`src/rtl/alu_mul_pkg.sv`:
```
// Shared types and constants for the shift-add multiplier controller and its ALU.
package alu_mul_pkg;

    localparam int unsigned DATA_W   = 16;
    localparam int unsigned PROD_W   = 2 * DATA_W;
    localparam int unsigned MUL_ITER = 16;
    localparam int unsigned CNT_W    = $clog2(MUL_ITER);
    localparam int unsigned SH_W     = $clog2(MUL_ITER + 1);

    localparam logic [2:0] ALU_OP_AND = 3'b000;
    localparam logic [2:0] ALU_OP_OR  = 3'b001;
    localparam logic [2:0] ALU_OP_ADD = 3'b010;
    localparam logic [2:0] ALU_OP_SUB = 3'b110;
    localparam logic [2:0] ALU_OP_SLT = 3'b111;

    typedef enum logic [1:0] {
        IDLE = 2'd0,
        RUN  = 2'd1,
        DONE = 2'd2
    } state_t;

endpackage

```
`src/rtl/alu_mul_seq_if.sv`:
```
// Operand/result handshake bundle between the multiplier controller and its user.
interface alu_mul_seq_if;
    import alu_mul_pkg::*;

    logic              start_valid;
    logic              start_ready;
    logic [DATA_W-1:0] mcand;
    logic [DATA_W-1:0] mplier;
    logic              busy;
    logic              done_valid;
    logic              done_ready;
    logic [PROD_W-1:0] product;
    logic              hi_nz;

    modport master (
        output start_valid, mcand, mplier, done_ready,
        input  start_ready, busy, done_valid, product, hi_nz
    );

    modport slave (
        input  start_valid, mcand, mplier, done_ready,
        output start_ready, busy, done_valid, product, hi_nz
    );

endinterface

```
`src/rtl/alu_mul_seq_yalu.sv`:
```
// Existing 16-bit datapath ALU (and/or/add/sub/slt) with zero flag.
module yAlu
    import alu_mul_pkg::*;
(
    input  logic [DATA_W-1:0] a,
    input  logic [DATA_W-1:0] b,
    input  logic [2:0]        op,
    output logic [DATA_W-1:0] z,
    output logic              zero
);

    always_comb begin
        z = '0;
        case (op)
            ALU_OP_AND: z = a & b;
            ALU_OP_OR:  z = a | b;
            ALU_OP_ADD: z = a + b;
            ALU_OP_SUB: z = a - b;
            ALU_OP_SLT: z = DATA_W'($signed(a) < $signed(b));
            default:    z = '0;
        endcase
    end

    assign zero = (z == '0);

endmodule

```
`src/rtl/alu_mul_seq.sv`:
```
// 16x16 unsigned shift-add multiplier sequencing yAlu, one add per cycle.
// Optional macro ALU_MUL_EARLY_EXIT_EN: finish early once the remaining multiplier bits are zero.
module alu_mul_seq
    import alu_mul_pkg::*;
#(
    parameter int unsigned WIDTH = 16
) (
    input  logic          clk,
    input  logic          resetn,
    alu_mul_seq_if.slave  bus
);

    state_t               state;
    logic [WIDTH-1:0]     mc;
    logic [WIDTH-1:0]     hi;
    logic [WIDTH-1:0]     lo;
    logic [CNT_W-1:0]     count;

    logic [WIDTH-1:0]     sum;
    logic [2:0]           alu_op;
    logic                 alu_zero_unused;
    logic                 carry;
    logic                 last;
    logic [2*WIDTH-1:0]   step_hilo;
    logic [2*WIDTH-1:0]   next_hilo;

`ifdef ALU_MUL_EARLY_EXIT_EN
    logic [WIDTH-1:0]     remain_mask;
    logic [SH_W-1:0]      shamt;
    logic                 early;
`endif

    assign alu_op = ALU_OP_ADD;

    yAlu u_alu (
        .a    (hi),
        .b    (mc),
        .op   (alu_op),
        .z    (sum),
        .zero (alu_zero_unused)
    );

    // Iteration datapath: ALU sum is 16 bits, so the carry out is rebuilt from the operand/sum MSBs.
    always_comb begin
        carry     = (hi[WIDTH-1] & mc[WIDTH-1]) | ((hi[WIDTH-1] | mc[WIDTH-1]) & ~sum[WIDTH-1]);
        step_hilo = lo[0] ? {carry, sum, lo[WIDTH-1:1]} : {1'b0, hi, lo[WIDTH-1:1]};
        next_hilo = step_hilo;
        last      = (count == CNT_W'(MUL_ITER - 1));
`ifdef ALU_MUL_EARLY_EXIT_EN
        // Low (16 - count) bits of lo are the multiplier bits not yet consumed.
        remain_mask = {WIDTH{1'b1}} >> count;
        early       = ((lo & remain_mask) == '0);
        shamt       = SH_W'(MUL_ITER) - SH_W'(count);
        if (early) begin
            next_hilo = {hi, lo} >> shamt;
            last      = 1'b1;
        end
`endif
    end

    // Controller state, working registers and registered result.
    always_ff @(posedge clk or negedge resetn) begin
        if (!resetn) begin
            state       <= IDLE;
            mc          <= '0;
            hi          <= '0;
            lo          <= '0;
            count       <= '0;
            bus.product <= '0;
            bus.hi_nz   <= 1'b0;
        end else begin
            case (state)
                IDLE: begin
                    if (bus.start_valid) begin
                        mc    <= bus.mcand;
                        hi    <= '0;
                        lo    <= bus.mplier;
                        count <= '0;
                        state <= RUN;
                    end
                end
                RUN: begin
                    {hi, lo} <= next_hilo;
                    count    <= count + CNT_W'(1);
                    if (last) begin
                        count       <= '0;
                        bus.product <= next_hilo;
                        bus.hi_nz   <= (next_hilo[2*WIDTH-1:WIDTH] != '0);
                        state       <= DONE;
                    end
                end
                DONE: begin
                    if (bus.done_ready) begin
                        state <= IDLE;
                    end
                end
                default: state <= IDLE;
            endcase
        end
    end

    assign bus.start_ready = (state == IDLE);
    assign bus.busy        = (state == RUN);
    assign bus.done_valid  = (state == DONE);

endmodule

```
`src/flat_wrapper.sv`:
```
// flat-port wrapper written by rule: the top's interface ports become plain ports
module alu_mul_seq_flat import alu_mul_pkg::*;
#(
    parameter int unsigned WIDTH = 16
)
  (clk, resetn, bus_start_valid, bus_mcand, bus_mplier, bus_done_ready, bus_start_ready, bus_busy, bus_done_valid, bus_product, bus_hi_nz);
  alu_mul_seq_if bus_i ();
  input  logic clk;
  input  logic resetn;
  input wire logic [$bits(bus_i.start_valid)-1:0] bus_start_valid;
  input wire logic [$bits(bus_i.mcand)-1:0] bus_mcand;
  input wire logic [$bits(bus_i.mplier)-1:0] bus_mplier;
  input wire logic [$bits(bus_i.done_ready)-1:0] bus_done_ready;
  output wire logic [$bits(bus_i.start_ready)-1:0] bus_start_ready;
  output wire logic [$bits(bus_i.busy)-1:0] bus_busy;
  output wire logic [$bits(bus_i.done_valid)-1:0] bus_done_valid;
  output wire logic [$bits(bus_i.product)-1:0] bus_product;
  output wire logic [$bits(bus_i.hi_nz)-1:0] bus_hi_nz;
  assign bus_i.start_valid = bus_start_valid;
  assign bus_i.mcand = bus_mcand;
  assign bus_i.mplier = bus_mplier;
  assign bus_i.done_ready = bus_done_ready;
  assign bus_start_ready = bus_i.start_ready;
  assign bus_busy = bus_i.busy;
  assign bus_done_valid = bus_i.done_valid;
  assign bus_product = bus_i.product;
  assign bus_hi_nz = bus_i.hi_nz;
  alu_mul_seq #(.WIDTH(WIDTH)) u_core (.clk(clk), .resetn(resetn), .bus(bus_i));
endmodule
```
`config.mk`:
```
export PLATFORM = ihp-sg13g2
export DESIGN_NAME = alu_mul_seq_flat
export DESIGN_NICKNAME = d
export VERILOG_FILES = /design/src/rtl/alu_mul_pkg.sv /design/src/rtl/alu_mul_seq_if.sv /design/src/rtl/alu_mul_seq_yalu.sv /design/src/rtl/alu_mul_seq.sv /design/src/flat_wrapper.sv
export SDC_FILE = /design/constraint.sdc
export NUM_CORES = 1
export LEC_CHECK = 0
export BUFFER_PORTS_ARGS = -buffer_cell sg13g2_buf_2
export CORE_UTILIZATION = 45
export CTS_CLUSTER_DIAMETER = 100
export DETAILED_ROUTE_END_ITERATION = 12
export GPL_TIMING_DRIVEN = 0
export PLACE_DENSITY_LB_ADDON = 0.08
export SLEW_MARGIN = 40
export SYNTH_ARGS = -nofsm -noshare
export SYNTH_HDL_FRONTEND = slang
export SYNTH_SLANG_ARGS = --single-unit
```
`constraint.sdc`:
```
create_clock -name clk -period 3.09 [get_ports clk]
set_input_delay 0.618 -clock clk [delete_from_list [all_inputs] [get_ports clk]]
set_output_delay 0.618 -clock clk [all_outputs]
set_load 0.02 [all_outputs]
```
==> results of run 1 <==
## cell families (layout without fill, tap and decap cells)
logic type | count (synthesis) | in the layout
AO/OA/AOI/OAI | 108 | 108
flip-flops | 87 | 87
AND/OR/NAND/NOR | 173 | 173
buffers and inverters | 51 | 184
multiplexers | 34 | 34
XOR/XNOR | 22 | 22
## worst register-to-register path: stages (launching register included)
cell	delay (ns)
dfrbpq_1	0.24
nand3_1	0.14
a221oi_1	0.29
a221oi_1	0.15
buf_4	0.13
a221oi_1	0.27
nor2_1	0.14
and4_1	0.12
nor4_2	0.24
and4_1	0.19
nand4_1	0.14
nor4_2	0.12
a22oi_1	0.08
## Yosys cell counts, drive strengths merged
cell type	n	share of area (%)
inv	21	1.4
nand2	48	4.3
nand4	8	1.1
and3	3	0.47
nor4	2	0.54
mux2	34	7.6
nand2b	2	0.22
or2	13	1.5
nor2	38	3.4
a21o	5	0.78
dfrbpq	87	53
a22oi	6	0.80
nand3b	2	0.31
and2	21	2.3
a21oi	45	5.2
buf	30	2.9
or3	4	0.65
nor2b	4	0.45
o21ai	46	5.1
xnor2	13	2.3
xor2	9	1.6
and4	3	0.54
nand3	18	2.0
a221oi	6	1.1
nor3	7	0.78
## registers in the layout, indices dropped and copies added (netlist names)
signal and count:
u_core.mc 16, u_core.bus.hi_nz 1, u_core.lo 16, u_core.count 4, u_core.bus.product 32, u_core.state 2
u_core.hi 16
## area by class of cell
class,count,share of cell area [%]
buffer,30,2.45
inverter,21,1.23
clock inverter,9,0.518
timing repair buffer,107,9.57
clock buffer,17,4.14
multi-input combinational,337,37.0
sequential,87,45.0
## layer usage
layer | vias up | GRT usage (%) | wire (um)
Metal1 | 1953 | - | -
Metal2 | 1789 | 21.5 | 9270
Metal3 | 69 | 13.5 | 7850
Metal4 | 0 | 0.111 | 355
Metal5 | - | 0 | 0
## power breakdown
part           switching, mW  total [mW]  internal (mW)
registers              0.224        2.42           2.20
clock network          0.300       0.700          0.399
logic                   1.02        1.74          0.721
## path summary, 6_finish.rpt
path / slack (ns) / end / start / depth (start not counted)
setup / recovery: 0.73 / u_core.bus.hi_nz / u_core.hi[0] / 12
hold / removal: 0.30 / u_core.lo[9] / u_core.lo[9] / 2
setup reg to reg: 0.73 / u_core.bus.hi_nz / u_core.hi[0] / 12
hold reg to reg: 0.30 / u_core.lo[9] / u_core.lo[9] / 2
max in group asynchronous: 1.81 / u_core.hi[10] / resetn / 4
min in group asynchronous: 0.68 / u_core.mc[8] / resetn / 2
## per-stage QoR
| stage | setup slack, ns | util, % | cell area [um2] | instances | total power, mW |
|---|---|---|---|---|---|
| after floorplan | 1.22 | - | 8120 | 475 | 3.59 |
| after global placement | 0.810 | 49.4 | 8760 | 546 | 4.08 |
| after detailed placement | 0.777 | 50.9 | 9020 | 582 | 4.17 |
| after CTS | 0.761 | 53.4 | 9460 | 608 | 4.88 |
| after global routing | 0.575 | 53.4 | 9460 | 608 | 5.16 |
| final | 0.730 | 53.4 | 9460 | 608 | 4.86 |
==> qor.txt, run 1 <==
PortBufs -> 71
Fin crit period -> 2.36 ns
Worst-margin pin slew -> 0.301 ns
HP Class -> register to register
Placer congestion estimate -> 0.500
Rows -> 35
Max Cap Viol -> 0
Most frequent cells in the layout -> dfrbpq_1 (87), buf_2 (71), buf_1 (64)
Core ar. -> 0.0177 mm2
Cell count after synthesis -> 475
Initial Util -> 45.8%
CP required -> 3.30 ns
Max-fanout violation count -> 1
P&R area growth vs syn -> 16.6%
Drt first pass iters -> 4
Routed via count -> 3811
Max-slew headroom -> 88.0%
Worst Skew -> 0.00647 ns
Kind of critical path -> register to register
Clock buffer depth -> 2
PostCTS Resize Cnt -> 0
Status -> complete, but fails checks
Nets -> 637
Setup TNS -> 0 ns
Simple-Gate Fraction of Synth Area -> 18.6%
Tapcells -> 0
Cell area power density -> 514 mW/mm2
Clock buffer count from CTS -> 17
Skew-Pair Late Insertion Delay -> 0.34 ns
Drt wl/cell -> 28.7 um
RSZ-0062 raised after global routing -> false
Proportion of synthesized area in mux cells -> 7.60%
Largest net degree at the start of global routing -> 17
Mapped Area -> 0.00812 mm2
Critical-path top delay cell -> a221oi_1
Ratio of cells with drive above 1 in the final layout -> 16.3%
#FFs+latches synth -> 87
Final hold violation count -> 0
Clock transition at path regs -> 0.04 ns
First-pass GRT wire length -> 27.3 mm
Avg Cell Area, Syn -> 17.1 um2
Crit-path cells -> nand3_1 -> a221oi_1 -> a221oi_1 -> buf_4 -> a221oi_1 -> nor2_1 -> and4_1 -> nor4_2 -> and4_1 -> nand4_1 -> nor4_2 -> a22oi_1
Iter 0 DRT Violations -> 162
Complex-gate fraction of the synthesized area -> 13.0%
Pleak -> 561 nW
Syn. warnings -> 1
Failing checks -> max-fanout violations
Postcts setup bufs -> 0
Crit share post-route -> 76.4%
Total GRT Usage -> 8.56%
Initial antenna violation count -> 0
Die width -> 169 um
Number of fill cells -> 1032
Worst VDD drop -> 0.00888 V
CP delay by family, top -> simple AND/OR/NAND/NOR gates
Vias per cell -> 6.27
Sequential fraction of the synthesis area -> 52.5%
Endpoints failing setup -> 0
Total area of sequential cells -> 0.00426 mm2
WP data arrival -> 2.57 ns
Worst path max stage delay -> 0.29 ns
DRT Wirelength -> 17.5 mm
Clock root cell -> buf_4
Final Max Tran Viols -> 0
Most common cell after layout, fill and taps aside -> dfrbpq_1
CTS tree -> built
GRT Residual Overflow -> 0
CTS Hold Bufs -> 0
Die Ht -> 169 um
Multi-input logic area -> 0.00351 mm2
Post-synthesis xor/xnor area fraction -> 3.93%
Sink Count -> 87
# IOs -> 72
Post-route ant nets -> 0
Maximum fanout along the worst path -> 7
Post-synthesis cell type count -> 31
ANT cells -> 0
CTS H-tree lvls -> 4
Crit. End Element -> register
Largest family of logic cells by synthesized area -> simple AND/OR/NAND/NOR gates
Critical path launch point type -> register
Worst hold slack -> 0.300 ns
Buf/Inv on CP -> 1
Top cell by count, worst path -> a221oi_1
Vias in the first global route -> 3961
Fmax -> 424 MHz
Syn Nets -> 511
Post-DP HPWL -> 13.7 mm
Drt drc -> 0
Die area -> 0.0287 mm2
(Power assumes the default switching activity.)
==> inputs of run 2 (changes only) <==
ABC_AREA = 1   (was default)
clock period = 2.4 ns   (was 3.09 ns; I/O delays follow)
==> qor.txt, run 2 <==
Kind of critical path -> register to register (unchanged)
Top-area cell type share of the netlist area -> 53.2% (was 52.5%)
PostCTS Resize Cnt -> 0 (unchanged)
Post-DP HPWL -> 12.7 mm (was 13.7 mm)
Drt wl/cell -> 24.6 um (was 28.7 um)
WP data arrival -> 2.30 ns (was 2.57 ns)
Max Cap Viol -> 0 (unchanged)
Cell count after synthesis -> 530 (was 475)
Clock buffer depth -> 2 (unchanged)
Worst path max stage delay -> 0.22 ns (was 0.29 ns)
Final Max Tran Viols -> 0 (unchanged)
Top reg by flops -> u_core.bus.product (unchanged)
Cell area power density -> 701 mW/mm2 (was 514 mW/mm2)
ANT cells -> 0 (unchanged)
CTS Hold Bufs -> 0 (unchanged)
HP Class -> register to register (unchanged)
Clock share of power -> 13.7% (was 14.4%)
GRT Residual Overflow -> 0 (unchanged)
CP delay by family, top -> simple AND/OR/NAND/NOR gates (unchanged)
Vias in the first global route -> 3970 (was 3961)
Sink Count -> 87 (unchanged)
Sw Share -> 32.9% (was 31.7%)
# IOs -> 72 (unchanged)
Maximum fanout along the worst path -> 3 (was 7)
Pleak -> 528 nW (was 561 nW)
CP required -> 2.62 ns (was 3.30 ns)
Routed via count -> 3737 (was 3811)
Power, Total -> 6.56 mW (was 4.86 mW)
Clock buffer count from CTS -> 17 (unchanged)
Failing checks -> max-fanout violations (unchanged)
Crit. End Element -> register (unchanged)
Pint -> 4.40 mW (was 3.32 mW)
Skew-Pair Late Insertion Delay -> 0.34 ns (about the same)
Sequential fraction of the synthesis area -> 53.2% (was 52.5%)
Worst Skew -> 0.00503 ns (was 0.00647 ns)
Post-synthesis cell type count -> 24 (was 31)
Rows -> 34 (was 35)
Largest net degree at the start of global routing -> 17 (unchanged)
Drt first pass iters -> 4 (unchanged)
Status -> complete, but fails checks (unchanged)
Core ar. -> 0.0171 mm2 (was 0.0177 mm2)
Metal4 wire len -> 391 um (was 355 um)
Avg Cell Area, Syn -> 15.1 um2 (was 17.1 um2)
Placer congestion estimate -> 0.480 (was 0.500)
Synth Flop Type -> dfrbpq_1 (unchanged)
Top post-synthesis cells by area -> dfrbpq_1 (53%), nand2_1 (11%), o21ai_1 (8.1%) (was dfrbpq_1 (53%), mux2_1 (7.6%), o21ai_1 (5.1%))
Flop pwr share -> 48.5% (was 49.9%)
Logic pwr share -> 37.8% (was 35.7%)
Clock transition at path regs -> 0.04 ns (about the same)
Total GRT Usage -> 8.21% (was 8.56%)
Die width -> 168 um (was 169 um)
Post-synth top cells -> nand2_1 (127), dfrbpq_1 (87), o21ai_1 (72), inv_1 (57), nor2_1 (41) (was dfrbpq_1 (87), nand2_1 (47), o21ai_1 (46), a21oi_1 (42), nor2_1 (37))
Worst hold slack -> 0.287 ns (was 0.300 ns)
Crit share post-route -> 86.6% (was 76.4%)
Metal2 wire length -> 8.69 mm (was 9.27 mm)
PortBufs -> 71 (unchanged)
RSZ-0062 raised after global routing -> false (unchanged)
Crit-path cells -> nand2_2 -> o21ai_1 -> nand2_2 -> nand2_2 -> nand2_2 -> nand3_1 -> nand3_1 -> nand2_2 -> nand3_1 -> nand2_2 -> nand3_1 -> nand2_2 -> nand3_1 -> nand2_2 -> nand2_2 -> nand2_2 -> nand2_2 -> xnor2_1 -> nand2_2 -> nand2_2 -> nand2_2 -> nand2_2 -> nand2_2 (was nand3_1 -> a221oi_1 -> a221oi_1 -> buf_4 -> a221oi_1 -> nor2_1 -> and4_1 -> nor4_2 -> and4_1 -> nand4_1 -> nor4_2 -> a22oi_1)
Final hold violation count -> 0 (unchanged)
Initial Util -> 46.9% (was 45.8%)
Most common cell after layout, fill and taps aside -> nand2_1 (was dfrbpq_1)
Most frequent cells in the layout -> nand2_1 (127), dfrbpq_1 (87), o21ai_1 (72) (was dfrbpq_1 (87), buf_2 (71), buf_1 (64))
Clock root cell -> buf_4 (unchanged)
Initial antenna violation count -> 0 (unchanged)
Mapped Area -> 0.00802 mm2 (was 0.00812 mm2)
Cell taking the most area after synthesis -> dfrbpq_1 (unchanged)
Drt drc -> 0 (unchanged)
CTS tree -> built (unchanged)
P&R area growth vs syn -> 16.8% (was 16.6%)
Die area -> 0.0284 mm2 (was 0.0287 mm2)
Top cell by count, worst path -> nand2_2 (was a221oi_1)
Max-slew headroom -> 88.9% (was 88.0%)
Iter 0 DRT Violations -> 176 (was 162)
Metal3 WL post-DR -> 7.20 mm (was 7.85 mm)
Postcts setup bufs -> 0 (unchanged)
Fin crit period -> 2.08 ns (was 2.36 ns)
Buf/Inv on CP -> 0 (was 1)
Die Ht -> 168 um (was 169 um)
Fmax -> 481 MHz (was 424 MHz)
Worst-margin pin slew -> 0.279 ns (was 0.301 ns)
Setup TNS -> 0 ns (unchanged)
#FFs+latches synth -> 87 (unchanged)
Largest register FFs -> 32 (unchanged)
Most frequent cell after synthesis -> nand2_1 (was dfrbpq_1)
CTS H-tree lvls -> 4 (unchanged)
First-pass GRT wire length -> 26.1 mm (was 27.3 mm)
Post-route ant nets -> 0 (unchanged)
Critical path launch point type -> register (unchanged)
Endpoints failing setup -> 0 (unchanged)
Max-fanout violation count -> 1 (unchanged)
Syn. warnings -> 1 (unchanged)
Syn Nets -> 566 (was 511)
Nets -> 692 (was 637)
Critical-path top delay cell -> dfrbpq_1 (was a221oi_1)
DRT Wirelength -> 16.3 mm (was 17.5 mm)
Tapcells -> 0 (unchanged)
Ratio of cells with drive above 1 in the final layout -> 18.9% (was 16.3%)
Worst VDD drop -> 0.00966 V (was 0.00888 V)
Switching Power -> 2.16 mW (was 1.54 mW)
Vias per cell -> 5.64 (was 6.27)
==> run 2: cell count changes in the layout (fill, tap and decap cells not counted), sizes merged, moves of 8 or more <==
cell,before,now
or2,13,5
nand2,48,150
mux2,34,16
o21ai,46,72
inv,30,68
buf,154,146
nor2,38,46
a21oi,45,26
and2,21,0
nand2b,2,10
==> run 2: power groups by stage <==
stage	clock network (mW)	logic (mW)	registers [mW]
finish	0.902	2.48	3.18
floorplan	0	1.66	3.28
global placement	0	2.38	3.20
global route	0.985	2.82	3.25
detailed placement	0	2.49	3.21
CTS	0.927	2.50	3.19
==> run 2: cell type report <==
class,count,area (um2)
fillers,994,7730
plain buffers,22,181
clock buffers,17,392
flip-flops and latches,87,4260
inverters,59,325
repair buffers,107,905
multi-input cells,362,3250
clock inverters,9,49.0
==> run 2: cells by family (layout without fill, tap and decap cells) <==
group | Yosys count | count (layout) | synth area share [%]
AOI/OAI and AO/OA | 99 | 99 | 11.3
muxes | 16 | 16 | 3.64
buffers and inverters | 81 | 214 | 6.32
DFF | 87 | 87 | 53.2
and+or+nand+nor | 237 | 237 | 23.8
xor gates and xnor gates | 10 | 10 | 1.81
==> run 2: metal layers <==
metal	track usage (%)	share of wire, %
Metal5	0	0.049
Metal4	0.0161	2.4
Metal3	13.0	44
Metal2	20.7	53
==> run 2: worst reg2reg max path, delay by kind of cell (launching register included) <==
| kind | cells | stage delay (ns) |
|---|---|---|
| compound gates | 1 | 0.19 |
| flops | 1 | 0.22 |
| xor+xnor | 1 | 0.11 |
| simple gates | 21 | 1.43 |
==> run 2: final timing paths <==
path	endpoint	from	cells after the start	slack [ns]
worst max register to register	u_core.bus.hi_nz	u_core.hi[0]	23	0.32
worst max-delay path	u_core.bus.hi_nz	u_core.hi[0]	23	0.32
max in group asynchronous	u_core.bus.product[26]	resetn	4	1.27
worst min-delay path	u_core.bus.product[19]	u_core.bus.product[19]	2	0.29
worst min register to register	u_core.bus.product[19]	u_core.bus.product[19]	2	0.29
min in group asynchronous	u_core.mc[8]	resetn	2	0.54
==> run 2: through the flow <==
step / cells / setup slack (ns) / instance area, um2 / utilization [%]
after floorplan: 530 / 0.643 / 8020 / -
after CTS: 663 / 0.313 / 9360 / 54.8
after global routing: 663 / 0.0290 / 9360 / 54.8
final: 663 / 0.321 / 9360 / 54.8
after global placement: 601 / 0.374 / 8660 / 50.7
after detailed placement: 637 / 0.341 / 8920 / 52.2
==> inputs of run 3 (changes only) <==
CORE_UTILIZATION = 50   (was 45)
CTS_BUF_LIST = sg13g2_buf_8   (was default)
==> qor.txt, run 3 (synthesis gave the netlist of run 2 again) <==
Status -> complete, but fails checks (unchanged)
Failing checks -> max-fanout violations (unchanged)
CTS Hold Bufs -> 0 (unchanged)
Crit share post-route -> 88.4% (was 86.6%)
Worst-margin pin slew -> 0.268 ns (was 0.279 ns)
Final hold violation count -> 0 (unchanged)
Fin crit period -> 2.12 ns (was 2.08 ns)
Fin worst setup slack -> 0.279 ns (was 0.321 ns)
Clock buffer count from CTS -> 17 (unchanged)
Largest register FFs -> 32 (unchanged)
Skew-Pair Late Insertion Delay -> 0.23 ns (was 0.34 ns)
Setup TNS -> 0 ns (unchanged)
Top cell by count, worst path -> nand2_2 (unchanged)
Routed via count -> 3800 (was 3737)
Fmax -> 472 MHz (was 481 MHz)
GRT Residual Overflow -> 0 (unchanged)
Post-DP HPWL -> 12.6 mm (was 12.7 mm)
First-pass GRT wire length -> 25.6 mm (was 26.1 mm)
WP data arrival -> 2.23 ns (was 2.30 ns)
Final Cell Area -> 0.00937 mm2 (was 0.00936 mm2)
Maximum fanout along the worst path -> 3 (unchanged)
Pre-CTS setup slack -> 0.325 ns (was 0.341 ns)
Max Cap Viol -> 0 (unchanged)
Die Ht -> 162 um (was 168 um)
Endpoints failing setup -> 0 (unchanged)
Critical path launch point type -> register (unchanged)
Ratio of cells with drive above 1 in the final layout -> 18.9% (unchanged)
Drt wl/cell -> 24.5 um (was 24.6 um)
Post-route ant nets -> 0 (unchanged)
Clock buffer depth -> 2 (unchanged)
# IOs -> 72 (unchanged)
Initial antenna violation count -> 0 (unchanged)
ANT cells -> 0 (unchanged)
HP Class -> register to register (unchanged)
Tapcells -> 0 (unchanged)
Core ar. -> 0.0157 mm2 (was 0.0171 mm2)
Kind of critical path -> register to register (unchanged)
Number of fill cells -> 894 (was 994)
Clock root cell -> buf_8 (was buf_4)
Worst path max stage delay -> 0.21 ns (was 0.22 ns)
Rows -> 33 (was 34)
Vias per cell -> 5.73 (was 5.64)
P&R area growth vs syn -> 16.9% (was 16.8%)
Postcts setup bufs -> 0 (unchanged)
DRT Wirelength -> 16.2 mm (was 16.3 mm)
Drt first pass iters -> 4 (unchanged)
Sink Count -> 87 (unchanged)
Worst Skew -> 0.00564 ns (was 0.00503 ns)
Worst hold slack -> 0.286 ns (was 0.287 ns)
Max-slew headroom -> 89.3% (was 88.9%)
Post-DP Area -> 0.00892 mm2 (unchanged)
Drt drc -> 0 (unchanged)
Critical-path top delay cell -> dfrbpq_1 (unchanged)
Largest net degree at the start of global routing -> 17 (unchanged)
Placer congestion estimate -> 0.473 (was 0.480)
Total GRT Usage -> 8.70% (was 8.21%)
Die area -> 0.0261 mm2 (was 0.0284 mm2)
Max-fanout violation count -> 1 (unchanged)
Clock transition at path regs -> 0.03 ns (was 0.04 ns)
Nets -> 692 (unchanged)
Pleak -> 446 nW (was 528 nW)
Cell area power density -> 705 mW/mm2 (was 701 mW/mm2)
Crit. End Element -> register (unchanged)
RSZ-0062 raised after global routing -> false (unchanged)
Most frequent cells in the layout -> nand2_1 (127), dfrbpq_1 (87), o21ai_1 (72) (unchanged)
Most common cell after layout, fill and taps aside -> nand2_1 (unchanged)
PortBufs -> 71 (unchanged)
Top reg by flops -> u_core.bus.product (unchanged)
Initial Util -> 50.9% (was 46.9%)
CTS H-tree lvls -> 4 (unchanged)
Final Max Tran Viols -> 0 (unchanged)
Vias in the first global route -> 3887 (was 3970)
CTS tree -> built (unchanged)
Worst VDD drop -> 0.0276 V (was 0.00966 V)
PostCTS Resize Cnt -> 0 (unchanged)
Crit-path cells -> nand2_2 -> o21ai_1 -> nand2_2 -> nand2_2 -> nand2_2 -> nand3_1 -> nand3_1 -> nand2_2 -> nand3_1 -> nand2_2 -> nand3_1 -> nand2_2 -> nand3_1 -> nand2_2 -> nand2_2 -> nand2_2 -> nand2_2 -> xnor2_1 -> nand2_2 -> nand2_2 -> nand2_2 -> nand2_2 -> nand2_2 (unchanged)
CP required -> 2.51 ns (was 2.62 ns)
Iter 0 DRT Violations -> 195 (was 176)
Die width -> 162 um (was 168 um)
[run 3: changes by cell type in the layout (fill, tap and decap cells not counted)]
cell / before / now
buf_8: 16 / 17
buf_4: 4 / 3
[run 3: metrics by stage]
step           util, %  cells  power, mW
3_3_place_gp      55.0    601       5.58
2_1_floorplan        -    530       4.94
5_1_grt           59.5    663       7.06
6_report          59.5    663       6.61
4_1_cts           59.5    663       6.64
3_5_place_dp      56.7    637       5.70
[run 3: path summary, 6_finish.rpt]
kind                                        from               endpoint  slack [ns]  cells past startpoint
setup / recovery                    u_core.hi[0]       u_core.bus.hi_nz        0.28                     23
hold / removal             u_core.bus.product[0]  u_core.bus.product[0]        0.29                      2
setup reg to reg                    u_core.hi[0]       u_core.bus.hi_nz        0.28                     23
hold reg to reg            u_core.bus.product[0]  u_core.bus.product[0]        0.29                      2
max in group asynchronous                 resetn          u_core.lo[15]        1.06                      5
min in group asynchronous                 resetn           u_core.mc[8]        0.60                      2
[run 3: routing by layer]
layer   GRT usage (%)  wire length, um
Metal5              0                0
Metal4              0              285
Metal3           14.3             7530
Metal2           21.3             8430
[run 3: cell type report]
class,instances,area [um2],area share (%)
buffer,22,181,1.94
clock buffer,17,401,4.28
clock inverter,9,49.0,0.523
inverter,59,325,3.47
multi-input combinational,362,3250,34.7
sequential,87,4260,45.5
timing repair buffer,107,905,9.66
[run 3: worst max-delay path: cells and delay by family, from the launching register on]
family / cells / cell delay [ns]
AND/OR/NAND/NOR: 21 / 1.50
flip-flops: 1 / 0.21
AO/OA/AOI/OAI: 1 / 0.18
XOR/XNOR: 1 / 0.12
[run 3: where the power goes]
group / internal [mW] / switching (mW)
Combinational: 0.967 / 1.55
Sequential: 2.93 / 0.257
Clock: 0.527 / 0.383
Total: 4.42 / 2.19
